## config.mk

```make
export PLATFORM = ihp-sg13g2
export DESIGN_NAME = wash_cycle_ctrl
export DESIGN_NICKNAME = d
export VERILOG_FILES = /design/src/rtl/wash_cycle_ctrl.sv
export SDC_FILE = /design/constraint.sdc
export NUM_CORES = 1
export LEC_CHECK = 0
export BUFFER_PORTS_ARGS = -buffer_cell sg13g2_buf_2
export CAP_MARGIN = 40
export CORE_MARGIN = 25
export CORE_UTILIZATION = 60
export DETAILED_ROUTE_END_ITERATION = 16
export PLACE_DENSITY = 0.92
export SLEW_MARGIN = 20
export SYNTH_ARGS = -nofsm -noshare
export SYNTH_HDL_FRONTEND = slang
export SYNTH_SLANG_ARGS = --single-unit
export TNS_END_PERCENT = 20
```

## constraint.sdc

```tcl
create_clock -name clk -period 1.6 [get_ports clk]
set_input_delay 0.16 -clock clk [delete_from_list [all_inputs] [get_ports clk]]
set_output_delay 0.16 -clock clk [all_outputs]
set_load 0.005 [all_outputs]
```

## src/rtl/wash_cycle_ctrl.sv

```systemverilog
// Wash-cycle sequencer: IDLE -> FILL -> WASH -> DRAIN -> DONE with a BCD countdown and water level.
// Optional buzzer on DONE entry is enabled by defining WASH_BUZZER_EN.
module wash_cycle_ctrl #(
   parameter int unsigned CLK_HZ  = 100_000_000,
   parameter int unsigned FILL_S  = 9,
   parameter int unsigned WASH_S  = 70,
   parameter int unsigned DRAIN_S = 20,
   parameter int unsigned LVL_MAX = 9
) (
   input  logic        clk,
   input  logic        rst,
   input  logic        i_start,
   input  logic        i_pause,
   input  logic        i_lid_open,
   output logic [2:0]  o_phase,
   output logic [11:0] o_remain_bcd,
   output logic [3:0]  o_level,
   output logic        o_busy,
   output logic        o_done,
`ifdef WASH_BUZZER_EN
   output logic        o_buzz,
`endif
   output logic [7:0]  o_st_light
);

   localparam int unsigned CNT_W   = (CLK_HZ > 1) ? $clog2(CLK_HZ) : 1;
   localparam int unsigned PC_W    = 10;
   localparam int unsigned TOTAL_S = FILL_S + WASH_S + DRAIN_S;

   localparam logic [CNT_W-1:0] CNT_LAST  = CNT_W'(CLK_HZ - 1);
   localparam logic [3:0]       LVL_TOP   = 4'(LVL_MAX);
   localparam logic [11:0]      TOTAL_BCD = {4'(TOTAL_S / 100), 4'((TOTAL_S / 10) % 10),
                                             4'(TOTAL_S % 10)};

   typedef enum logic [2:0] {
      StIdle  = 3'd0,
      StFill  = 3'd1,
      StWash  = 3'd2,
      StDrain = 3'd3,
      StDone  = 3'd4
   } phase_e;

   phase_e           r_phase,     w_phase_nxt;
   logic [11:0]      r_remain,    w_remain_nxt;
   logic [3:0]       r_level,     w_level_nxt;
   logic [PC_W-1:0]  r_phase_cnt, w_phase_cnt_nxt;
   logic [CNT_W-1:0] r_tick_cnt,  w_tick_cnt_nxt;
   logic             r_start_q;
`ifdef WASH_BUZZER_EN
   logic [1:0]       r_buzz_cnt,  w_buzz_cnt_nxt;
`endif

   logic w_busy;
   logic w_run;
   logic w_cnt_en;
   logic w_tick;
   logic w_start_go;

   // BCD decrement with borrow, clamped at 000.
   function automatic logic [11:0] bcd_dec(input logic [11:0] v);
      logic [11:0] r;
      r = v;
      if (v[3:0] != 4'd0) begin
         r[3:0] = v[3:0] - 4'd1;
      end else if (v[7:4] != 4'd0) begin
         r[7:4] = v[7:4] - 4'd1;
         r[3:0] = 4'd9;
      end else if (v[11:8] != 4'd0) begin
         r[11:8] = v[11:8] - 4'd1;
         r[7:4]  = 4'd9;
         r[3:0]  = 4'd9;
      end
      return r;
   endfunction

   assign w_busy     = (r_phase == StFill) || (r_phase == StWash) || (r_phase == StDrain);
   assign w_run      = w_busy & ~i_pause & ~i_lid_open;
   assign w_start_go = i_start & ~r_start_q & ~w_busy;

`ifdef WASH_BUZZER_EN
   // The tick counter keeps running in DONE while the buzzer is sounding.
   assign w_cnt_en = w_run | (r_buzz_cnt != 2'd0);
`else
   assign w_cnt_en = w_run;
`endif

   assign w_tick = w_cnt_en && (r_tick_cnt == CNT_LAST);

   always_comb begin
      w_tick_cnt_nxt = r_tick_cnt;
      if (w_start_go) begin
         w_tick_cnt_nxt = '0;
      end else if (w_cnt_en) begin
         w_tick_cnt_nxt = w_tick ? '0 : r_tick_cnt + CNT_W'(1);
      end
   end

   always_comb begin
      w_phase_nxt     = r_phase;
      w_remain_nxt    = r_remain;
      w_level_nxt     = r_level;
      w_phase_cnt_nxt = r_phase_cnt;
`ifdef WASH_BUZZER_EN
      w_buzz_cnt_nxt  = r_buzz_cnt;
`endif
      if (w_start_go) begin
         w_phase_nxt     = StFill;
         w_remain_nxt    = TOTAL_BCD;
         w_phase_cnt_nxt = PC_W'(FILL_S);
`ifdef WASH_BUZZER_EN
         w_buzz_cnt_nxt  = 2'd0;
`endif
      end else if (w_tick) begin
         if (w_busy) begin
            w_remain_nxt    = bcd_dec(r_remain);
            w_phase_cnt_nxt = r_phase_cnt - PC_W'(1);
         end
         case (r_phase)
            StFill: begin
               if (r_level != LVL_TOP) w_level_nxt = r_level + 4'd1;
               if (r_phase_cnt == PC_W'(1)) begin
                  w_phase_nxt     = StWash;
                  w_phase_cnt_nxt = PC_W'(WASH_S);
               end
            end
            StWash: begin
               if (r_phase_cnt == PC_W'(1)) begin
                  w_phase_nxt     = StDrain;
                  w_phase_cnt_nxt = PC_W'(DRAIN_S);
               end
            end
            StDrain: begin
               if (r_level != 4'd0) w_level_nxt = r_level - 4'd1;
               if (r_phase_cnt == PC_W'(1)) begin
                  w_phase_nxt  = StDone;
                  w_remain_nxt = 12'h000;
                  w_level_nxt  = 4'd0;
`ifdef WASH_BUZZER_EN
                  w_buzz_cnt_nxt = 2'd3;
`endif
               end
            end
`ifdef WASH_BUZZER_EN
            StDone: begin
               if (r_buzz_cnt != 2'd0) w_buzz_cnt_nxt = r_buzz_cnt - 2'd1;
            end
`endif
            default: ;
         endcase
      end
   end

   always_ff @(posedge clk or negedge rst) begin
      if (!rst) begin
         r_phase     <= StIdle;
         r_remain    <= 12'h000;
         r_level     <= 4'd0;
         r_phase_cnt <= '0;
         r_tick_cnt  <= '0;
         r_start_q   <= 1'b0;
`ifdef WASH_BUZZER_EN
         r_buzz_cnt  <= 2'd0;
`endif
      end else begin
         r_phase     <= w_phase_nxt;
         r_remain    <= w_remain_nxt;
         r_level     <= w_level_nxt;
         r_phase_cnt <= w_phase_cnt_nxt;
         r_tick_cnt  <= w_tick_cnt_nxt;
         r_start_q   <= i_start;
`ifdef WASH_BUZZER_EN
         r_buzz_cnt  <= w_buzz_cnt_nxt;
`endif
      end
   end

   always_comb begin
      o_st_light = 8'h00;
      case (r_phase)
         StFill:  o_st_light = 8'h0F;
         StWash:  o_st_light = 8'h3F;
         StDrain: o_st_light = 8'h7F;
         StDone:  o_st_light = 8'hFF;
         default: o_st_light = 8'h00;
      endcase
   end

   assign o_phase      = r_phase;
   assign o_remain_bcd = r_remain;
   assign o_level      = r_level;
   assign o_busy       = w_busy;
   assign o_done       = (r_phase == StDone);
`ifdef WASH_BUZZER_EN
   assign o_buzz       = (r_buzz_cnt != 2'd0);
`endif

endmodule
```

==> results_dict.tcl, run 1 <==
set metrics [dict create \
    status "finished with violations" \
    violations "fanout limit" \
    worst_pin_slew_ps 391 \
    core_region_area_um2 9910 \
    final_common_cell "dfrbpq_1" \
    tap_cells 0 \
    antenna_cells 0 \
    fmax_mhz 645 \
    layout_min_cycle_time_ps 1550 \
    wl_metal3_um 5260 \
    worst-path-buf-inv 0 \
    drive_gt1_share_pct 14.3 \
    overflow 0 \
    p_switching_mw 0.607 \
    critical-path-top-delay-family "simple AND/OR/NAND/NOR gates" \
    synth.ff_latch_count 57 \
    nets 477 \
    cp_slowest_cell "or4_1" \
    worstPathRequired_ps 1810 \
    ir_worst_vdd_mv 5.06 \
    finalWirelength_um 12500 \
    htree_levels 4 \
    nFillCells 449 \
    rsz0062_at_grt "yes" \
    p_int_mw 2.85 \
    maxCapViolations 0 \
    wl_metal2_um 6120 \
    hold_viol_final 0 \
    port_buffers 33 \
    drv_fanout 1 \
    netlist_area_um2 6170 \
    post_drt_wl_per_cell_um 26.1 \
    num_io_pins 34 \
    finClkSkew_ps 4.71 \
    clk_pin_slew_ps 30 \
    grt_pass1_vias 3174 \
    gp_congestion 0.532 \
    crit_cells 6 \
    numCtsBuffers 17 \
    cts_tree "done" \
    viasPerCell 7.03 \
    ys.flop_type "dfrbpq_1" \
    syn-num-nets 408 \
    synth_compound_area_share_pct 9.52 \
    critPathMaxStageDelay_ps 340 \
    crit_path_cell_trace "and2_1, nand3_1, or4_1, nor3_1, nand3_1, nand3_1" \
    die_w_um 151 \
    die_area_um2 22900 \
    path_class "reg2reg" \
    syn_inst 403 \
    fin_crit_sh_pct 96.8 \
    start_util_pct 62.3 \
    hold_slack_ps 75.4 \
    power_frac_comb_pct 5.8 \
    reg2regPathDepth 6 \
    antenna_found_initial 0 \
    synth_comb_area_leader "simple AND/OR/NAND/NOR gates" \
    drt_iter0_markers 371 \
    power_frac_clock_pct 34.7 \
    synth_area_per_cell_um2 15.3 \
    startpoint_type "flip-flop" \
    p_leak_nw 221 \
    rows 26 \
    yosysWarnings 1 \
    detail-route-antenna-nets 0 \
    cts_root_buf "buf_4" \
    min_path_type "in2async" \
    cp.arrival_ps 1760 \
    dp_hpwl_um 9340 \
    place_area_um2 6530 \
    fin_area_um2 7040 \
    drc 0 \
    ys_seq_area_share_pct 45.2 \
    dr.pass1.iters 5 \
    crit_path_frequent_cell "nand3_1" \
    crit_path_max_fanout 6 \
    powerDensity_nw_per_um2 491 \
    vias 3352 \
    p_seq_share_pct 59.6 \
    swShare_pct 17.6 \
    grt_max_degree 17 \
    total_power_mw 3.46 \
    slew_viol_final 0 \
    endpoint_kind "flip-flop" \
    area_growth_pct 14.0 \
    clock_sinks 57 \
    yosys.area_share.simple_pct 34.3 \
    insertion_delay_ps 330 \
    synthMuxAreaShare_pct 0 \
    dr_wl_metal4_um 1040 \
    cts_buffer_depth 2 \
    grt.total_usage_pct 7.56 \
    slew-limit-headroom_pct 84.4 \
    grt_pass1_wl_um 20300 \
    die_y_um 151 \
    fin_util_pct 71.0 \
    synth.distinct_cells 33 \
    setup_viol 0 \
    final_cell_mix "dfrbpq_1, nor2_1, buf_2" \
    synthXorXnorAreaFrac_pct 7.05 \
]
==> worst register-to-register path, delay by kind of cell (launching register included) <==
| kind | cells | stage delay (ps) |
|---|---|---|
| DFF | 1 | 210 |
| and+or+nand+nor | 6 | 1210 |
==> Yosys cell counts (all sizes together), types with 6 or more instances <==
master	instances	area [um^2]
dfrbpq	57	2790
nor2	54	396
nand2	32	240
o21ai	31	281
nand3	28	254
nor3	21	205
buf	20	172
nand4	20	218
a21oi	18	174
xor2	16	232
nor4	15	207
xnor2	14	203
inv	13	70.8
and2	12	111
or3	7	88.9
nand3b	6	76.2
or2	6	54.4
==> per-stage QoR <==
stage	cells	TNS (ps)	setup slack (ps)
finish	477	0	50.6
global route	477	-101	-61.1
detailed placement	447	0	80.7
CTS	472	0	14.7
global placement	447	0	128
floorplan	403	0	274
==> path summary, 6_finish.rpt <==
path | start | end | slack, ps
setup / recovery | r_tick_cnt[22]$_DFFE_PN0P_ | o_remain_bcd[3]$_DFFE_PN0P_ | 50
hold / removal | rst | r_tick_cnt[26]$_DFFE_PN0P_ | 80
setup reg to reg | r_tick_cnt[22]$_DFFE_PN0P_ | o_remain_bcd[3]$_DFFE_PN0P_ | 50
hold reg to reg | r_tick_cnt[21]$_DFFE_PN0P_ | r_tick_cnt[21]$_DFFE_PN0P_ | 300
max in group asynchronous | rst | o_phase[0]$_DFFE_PN0P_ | 1050
min in group clk | i_lid_open | r_tick_cnt[16]$_DFFE_PN0P_ | 230
==> registers in the layout (all words and copies together) (netlist names) <==
register,cells
r_tick_cnt,27
o_remain_bcd,12
r_phase_cnt,10
o_level,4
o_phase,3
r_start_q,1
==> metal layers <==
layer	part of all wire, %	GRT usage (%)	vias to the layer above
Metal3	42	11.2	200
Metal4	8.4	0.116	6
Metal5	0.35	0	-
Metal1	-	-	1614
Metal2	49	20.0	1532
==> power groups by stage <==
stage	clock (mW)	combinational (mW)	sequential, mW
2_1_floorplan	0	0.127	2.06
3_3_place_gp	0	0.188	2.07
6_report	1.20	0.199	2.06
5_1_grt	1.28	0.223	2.07
4_1_cts	1.21	0.198	2.06
3_5_place_dp	0	0.194	2.08
==> cell families (layout without fill, tap and decap cells) <==
group,Yosys count,after routing
buffers and inverters,33,107
AOI/OAI and AO/OA,60,60
xor gates and xnor gates,30,30
DFF,57,57
and+or+nand+nor,223,223
==> timing repair <==
| item | 4_1_cts | 5_1_grt |
|---|---|---|
| pin swaps | 0 | 4 |
| endpoints found under the setup margin | 1 | 16 |
| setup buffers | 0 | 5 |
| endpoints found under the hold margin | 1 | 0 |
| hold buffers | 1 | 0 |
| gates resized for setup | 1 | 2 |
==> cell type report <==
class                           instances  area (um^2)  share of cell area [%]
Clock inverter                          7         38.1                   0.542
Clock buffer                           17          392                    5.57
Multi-Input combinational cell        313         3160                    44.9
Inverter                               13         70.8                    1.01
Sequential cell                        57         2790                    39.7
Timing Repair Buffer                   70          582                    8.28
No activity file was read; power rests on OpenSTA's default activity.
==> run 2: changes to the inputs <==
- CTS_CLUSTER_DIAMETER: default -> 80
- PLACE_DENSITY: 0.92 -> 0.82
==> results_dict.tcl, run 2 (synthesis gave the netlist of run 1 again) <==
set metrics [dict create \
    core_region_area_um2 9910 \
    grt_pass1_vias 3200 \
    rr_startpoint "r_tick_cnt[20]$_DFFE_PN0P_" \
    powerDensity_nw_per_um2 489 \
    startpoint_type "flip-flop" \
    layout_min_cycle_time_ps 1490 \
    drive_gt1_share_pct 13.3 \
    insertion_delay_ps 330 \
    grt_pass1_wl_um 20200 \
    htree_levels 4 \
    dp_hpwl_um 9340 \
    status "finished with violations" \
    fmax_mhz 670 \
    top_register "r_tick_cnt" \
    hold_viol_final 0 \
    post_drt_wl_per_cell_um 25.5 \
    detail-route-antenna-nets 0 \
    reg2regPathDepth 6 \
    largest_reg_flops 27 \
    worstPathRequired_ps 1790 \
    nFillCells 488 \
    port_buffers 33 \
    antenna_found_initial 0 \
    fin_area_um2 7070 \
    rsz0062_at_grt "yes" \
    num_io_pins 34 \
    crit_path_max_fanout 6 \
    die_y_um 151 \
    grt_max_degree 17 \
    tap_cells 0 \
    drc 0 \
    crit_path_end "o_remain_bcd[9]$_DFFE_PN0P_" \
    final_common_cell "dfrbpq_1" \
    endpoint_kind "flip-flop" \
    min_path_type "in2async" \
    rows 26 \
    worst_pin_slew_ps 364 \
    finalWirelength_um 12300 \
    total_power_mw 3.46 \
    grt.total_usage_pct 7.57 \
    final_cells 483 \
    dr.pass1.iters 4 \
    rr_endpoint "o_remain_bcd[9]$_DFFE_PN0P_" \
    drt_iter0_markers 290 \
    setup_ws_ps 107 \
    ir_worst_vdd_mv 4.46 \
    cts_buffer_depth 2 \
    vias 3252 \
    finClkSkew_ps 3.26 \
    maxCapViolations 0 \
    area_growth_pct 14.5 \
    start_util_pct 62.3 \
    final_cell_mix "dfrbpq_1, nor2_1, buf_1" \
    slew_viol_final 0 \
    setup_viol 0 \
    cp.arrival_ps 1690 \
    numCtsBuffers 17 \
    drv_fanout 1 \
    viasPerCell 6.73 \
    violations "fanout limit" \
    gp_congestion 0.535 \
    clk_pin_slew_ps 30 \
    place_area_um2 6590 \
    fin_util_pct 71.4 \
    die_area_um2 22900 \
    p_leak_nw 210 \
    cts_root_buf "buf_4" \
    nets 483 \
    path_class "reg2reg" \
    overflow 0 \
    dp_worst_setup_slack_ps 47.4 \
    fin_crit_sh_pct 93.3 \
    antenna_cells 0 \
    startpoint "r_tick_cnt[20]$_DFFE_PN0P_" \
    rrSetupSlack_ps 110 \
    slew-limit-headroom_pct 85.5 \
    clock_sinks 57 \
    place_inst 456 \
    die_w_um 151 \
    cts_tree "done" \
]
==> run 2: worst min path at each step <==
stage | depth (start not counted) | to | slack, ps | startpoint
2_1_floorplan | 0 | r_start_q$_DFF_PN0_ | 190 | i_start
3_3_place_gp | 1 | r_start_q$_DFF_PN0_ | 260 | i_start
3_5_place_dp | 1 | r_start_q$_DFF_PN0_ | 260 | i_start
4_1_cts | 1 | r_tick_cnt[20]$_DFFE_PN0P_ | 30 | rst
5_1_grt | 1 | r_tick_cnt[23]$_DFFE_PN0P_ | 10 | rst
6_report | 1 | r_tick_cnt[20]$_DFFE_PN0P_ | 40 | rst
==> run 2: area by class of cell <==
class | instances | area [um^2] | share of cell area [%]
multi-input cells | 313 | 3140 | 44.4
flip-flops and latches | 57 | 2790 | 39.5
repair buffers | 76 | 639 | 9.03
clock buffers | 17 | 392 | 5.54
inverters | 13 | 70.8 | 1.00
clock inverters | 7 | 38.1 | 0.539
==> run 2: report_power, final <==
part,total [mW],switching (mW),internal (mW)
clock,1.19,0.427,0.765
sequential,2.06,0.0577,2.01
combinational,0.200,0.119,0.0808
total,3.46,0.604,2.85
==> run 2: critical path, cell delays in order, from the launching register on <==
cell	delay, ps
dfrbpq_1	200
and2_2	140
nand3_1	160
or4_1	330
nor3_1	310
a22oi_1	130
o21ai_1	70
==> run 2: routing by layer <==
metal | routed length, um | global-route usage [%] | vias to the layer above
Metal5 | 28 | 0 | -
Metal4 | 658 | 0.232 | 2
Metal3 | 5380 | 11.7 | 127
Metal2 | 6240 | 19.2 | 1495
Metal1 | - | - | 1628
==> run 2: repair_timing <==
item                       in CTS  in global routing
hold endpoints to repair        1                  0
hold buffers                    1                  0
setup endpoints to repair       0                 22
resized for setup               0                  0
setup buffers                   0                  2
==> run 2: metrics by stage <==
| step | setup TNS, ps | hold WS, ps |
|---|---|---|
| after floorplan | 0 | 192 |
| after global placement | 0 | 260 |
| after detailed placement | 0 | 260 |
| after CTS | 0 | 31.6 |
| after global routing | -22.0 | 13.1 |
| final | 0 | 43.5 |
==> run 3: changes to the inputs <==
- CTS_BUF_LIST: default -> sg13g2_buf_8 sg13g2_buf_16
==> results_dict.tcl, run 3 (synthesis gave the netlist of run 1 again) <==
set metrics [dict create \
    antenna_found_initial 0 \
    die_y_um 151 \
    finClkSkew_ps 3.70 \
    clock_sinks 57 \
    viasPerCell 6.85 \
    hold_viol_final 0 \
    p_int_mw 3.59 \
    largest_reg_flops 27 \
    final_common_cell "dfrbpq_1" \
    rows 26 \
    die_area_um2 22900 \
    start_util_pct 62.3 \
    port_buffers 33 \
    min_path_type "in2async" \
    fmax_mhz 666 \
    finalWirelength_um 12700 \
    p_leak_nw 202 \
    endpoint_kind "flip-flop" \
    ir_worst_vdd_mv 5.70 \
    swShare_pct 17.0 \
    grt_pass1_wl_um 20800 \
    rr_endpoint "r_tick_cnt[16]$_DFFE_PN0P_" \
    worst_pin_slew_ps 361 \
    num_io_pins 34 \
    antenna_cells 0 \
    area_growth_pct 20.3 \
    fin_crit_sh_pct 93.8 \
    final_cell_mix "dfrbpq_1, nor2_1, buf_1" \
    slew_viol_final 0 \
    rr_startpoint "r_tick_cnt[22]$_DFFE_PN0P_" \
    crit_path_max_fanout 6 \
    htree_levels 4 \
    grt_max_degree 17 \
    clk_pin_slew_ps 30 \
    grt.total_usage_pct 7.83 \
    setup_viol 0 \
    insertion_delay_ps 290 \
    core_region_area_um2 9910 \
    p_seq_share_pct 47.7 \
    dp_hpwl_um 9340 \
    cts_root_buf "buf_8" \
    power_frac_clock_pct 47.6 \
    detail-route-antenna-nets 0 \
    status "finished with violations" \
    finalSetupTns_ps 0 \
    vias 3308 \
    place_inst 456 \
    drc 0 \
    drive_gt1_share_pct 13.5 \
    p_switching_mw 0.737 \
    reg2regPathDepth 6 \
    dr.pass1.iters 5 \
    maxCapViolations 0 \
    cts_tree "done" \
    powerDensity_nw_per_um2 583 \
    violations "fanout limit" \
    rsz0062_at_grt "yes" \
    grt_pass1_vias 3219 \
    power_frac_comb_pct 4.7 \
    cp.arrival_ps 1660 \
    drt_iter0_markers 296 \
    die_w_um 151 \
    gp_congestion 0.535 \
    slew-limit-headroom_pct 85.6 \
    cts_buffer_depth 2 \
    rrSetupSlack_ps 100 \
    drv_fanout 1 \
    startpoint_type "flip-flop" \
    top_register "r_tick_cnt" \
    nets 483 \
    layout_min_cycle_time_ps 1500 \
    numCtsBuffers 17 \
    post_drt_wl_per_cell_um 26.2 \
    fin_area_um2 7430 \
    hold_slack_ps 86.6 \
    overflow 0 \
    worstPathRequired_ps 1760 \
    tap_cells 0 \
    path_class "reg2reg" \
    final_cells 483 \
    place_area_um2 6590 \
]
[run 3: changes by cell type in the layout (fill, tap and decap cells not counted)]
cell    change
buf_8      -15
buf_2       +1
buf_1       -1
buf_16     +16
buf_4       -1
[run 3: critical path, stage by stage, from the launching register on]
cell      delay [ps]
dfrbpq_1         200
and2_1           130
nand3_1          170
or4_1            330
nor2_1           270
or3_1            170
nand4_1           90
[run 3: through the flow]
step | setup WS [ps] | total power [mW] | utilization, %
6_report | 99.2 | 4.33 | 75.0
5_1_grt | -18.8 | 4.46 | 75.0
4_1_cts | 22.7 | 4.35 | 74.7
3_5_place_dp | 47.4 | 2.28 | 66.6
3_3_place_gp | 66.3 | 2.27 | 66.6
2_1_floorplan | 274 | 2.19 | -
[run 3: layout make-up]
type                    instances  area, um^2
multi-input cells             313        3140
flip-flops and latches         57        2790
fillers                       443        2480
clock buffers                  17         749
repair buffers                 76         640
inverters                      13        70.8
clock inverters                 7        38.1
[run 3: routing by layer]
metal | GRT usage [%] | routed length [um]
Metal5 | 0 | 1
Metal4 | 0.155 | 732
Metal3 | 11.6 | 5490
Metal2 | 20.6 | 6440
[run 3: how the worst max path moves through the flow]
stage | from | to | slack [ps] | depth (start not counted)
finish | r_tick_cnt[22]$_DFFE_PN0P_ | r_tick_cnt[16]$_DFFE_PN0P_ | 100 | 6
global route | r_tick_cnt[12]$_DFFE_PN0P_ | r_tick_cnt[25]$_DFFE_PN0P_ | -20 | 6
CTS | r_tick_cnt[22]$_DFFE_PN0P_ | r_phase_cnt[1]$_DFFE_PN0P_ | 20 | 6
detailed placement | r_tick_cnt[20]$_DFFE_PN0P_ | o_remain_bcd[9]$_DFFE_PN0P_ | 50 | 7
global placement | r_tick_cnt[11]$_DFFE_PN0P_ | r_phase_cnt[1]$_DFFE_PN0P_ | 70 | 6
floorplan | r_phase_cnt[6]$_DFFE_PN0P_ | o_level[1]$_DFFE_PN0P_ | 270 | 7
[run 3: power by group through the flow]
stage,Clock (mW),Combinational [mW],Sequential (mW)
2_1_floorplan,0,0.127,2.06
3_3_place_gp,0,0.192,2.07
3_5_place_dp,0,0.198,2.08
4_1_cts,2.08,0.204,2.06
5_1_grt,2.15,0.229,2.07
6_report,2.06,0.202,2.07
[run 3: what timing repair did]
action,in CTS,in global routing
endpoints found under the hold margin,1,0
hold buffers,1,0
setup buffers,0,2
endpoints found under the setup margin,0,21
gates resized for setup,0,1
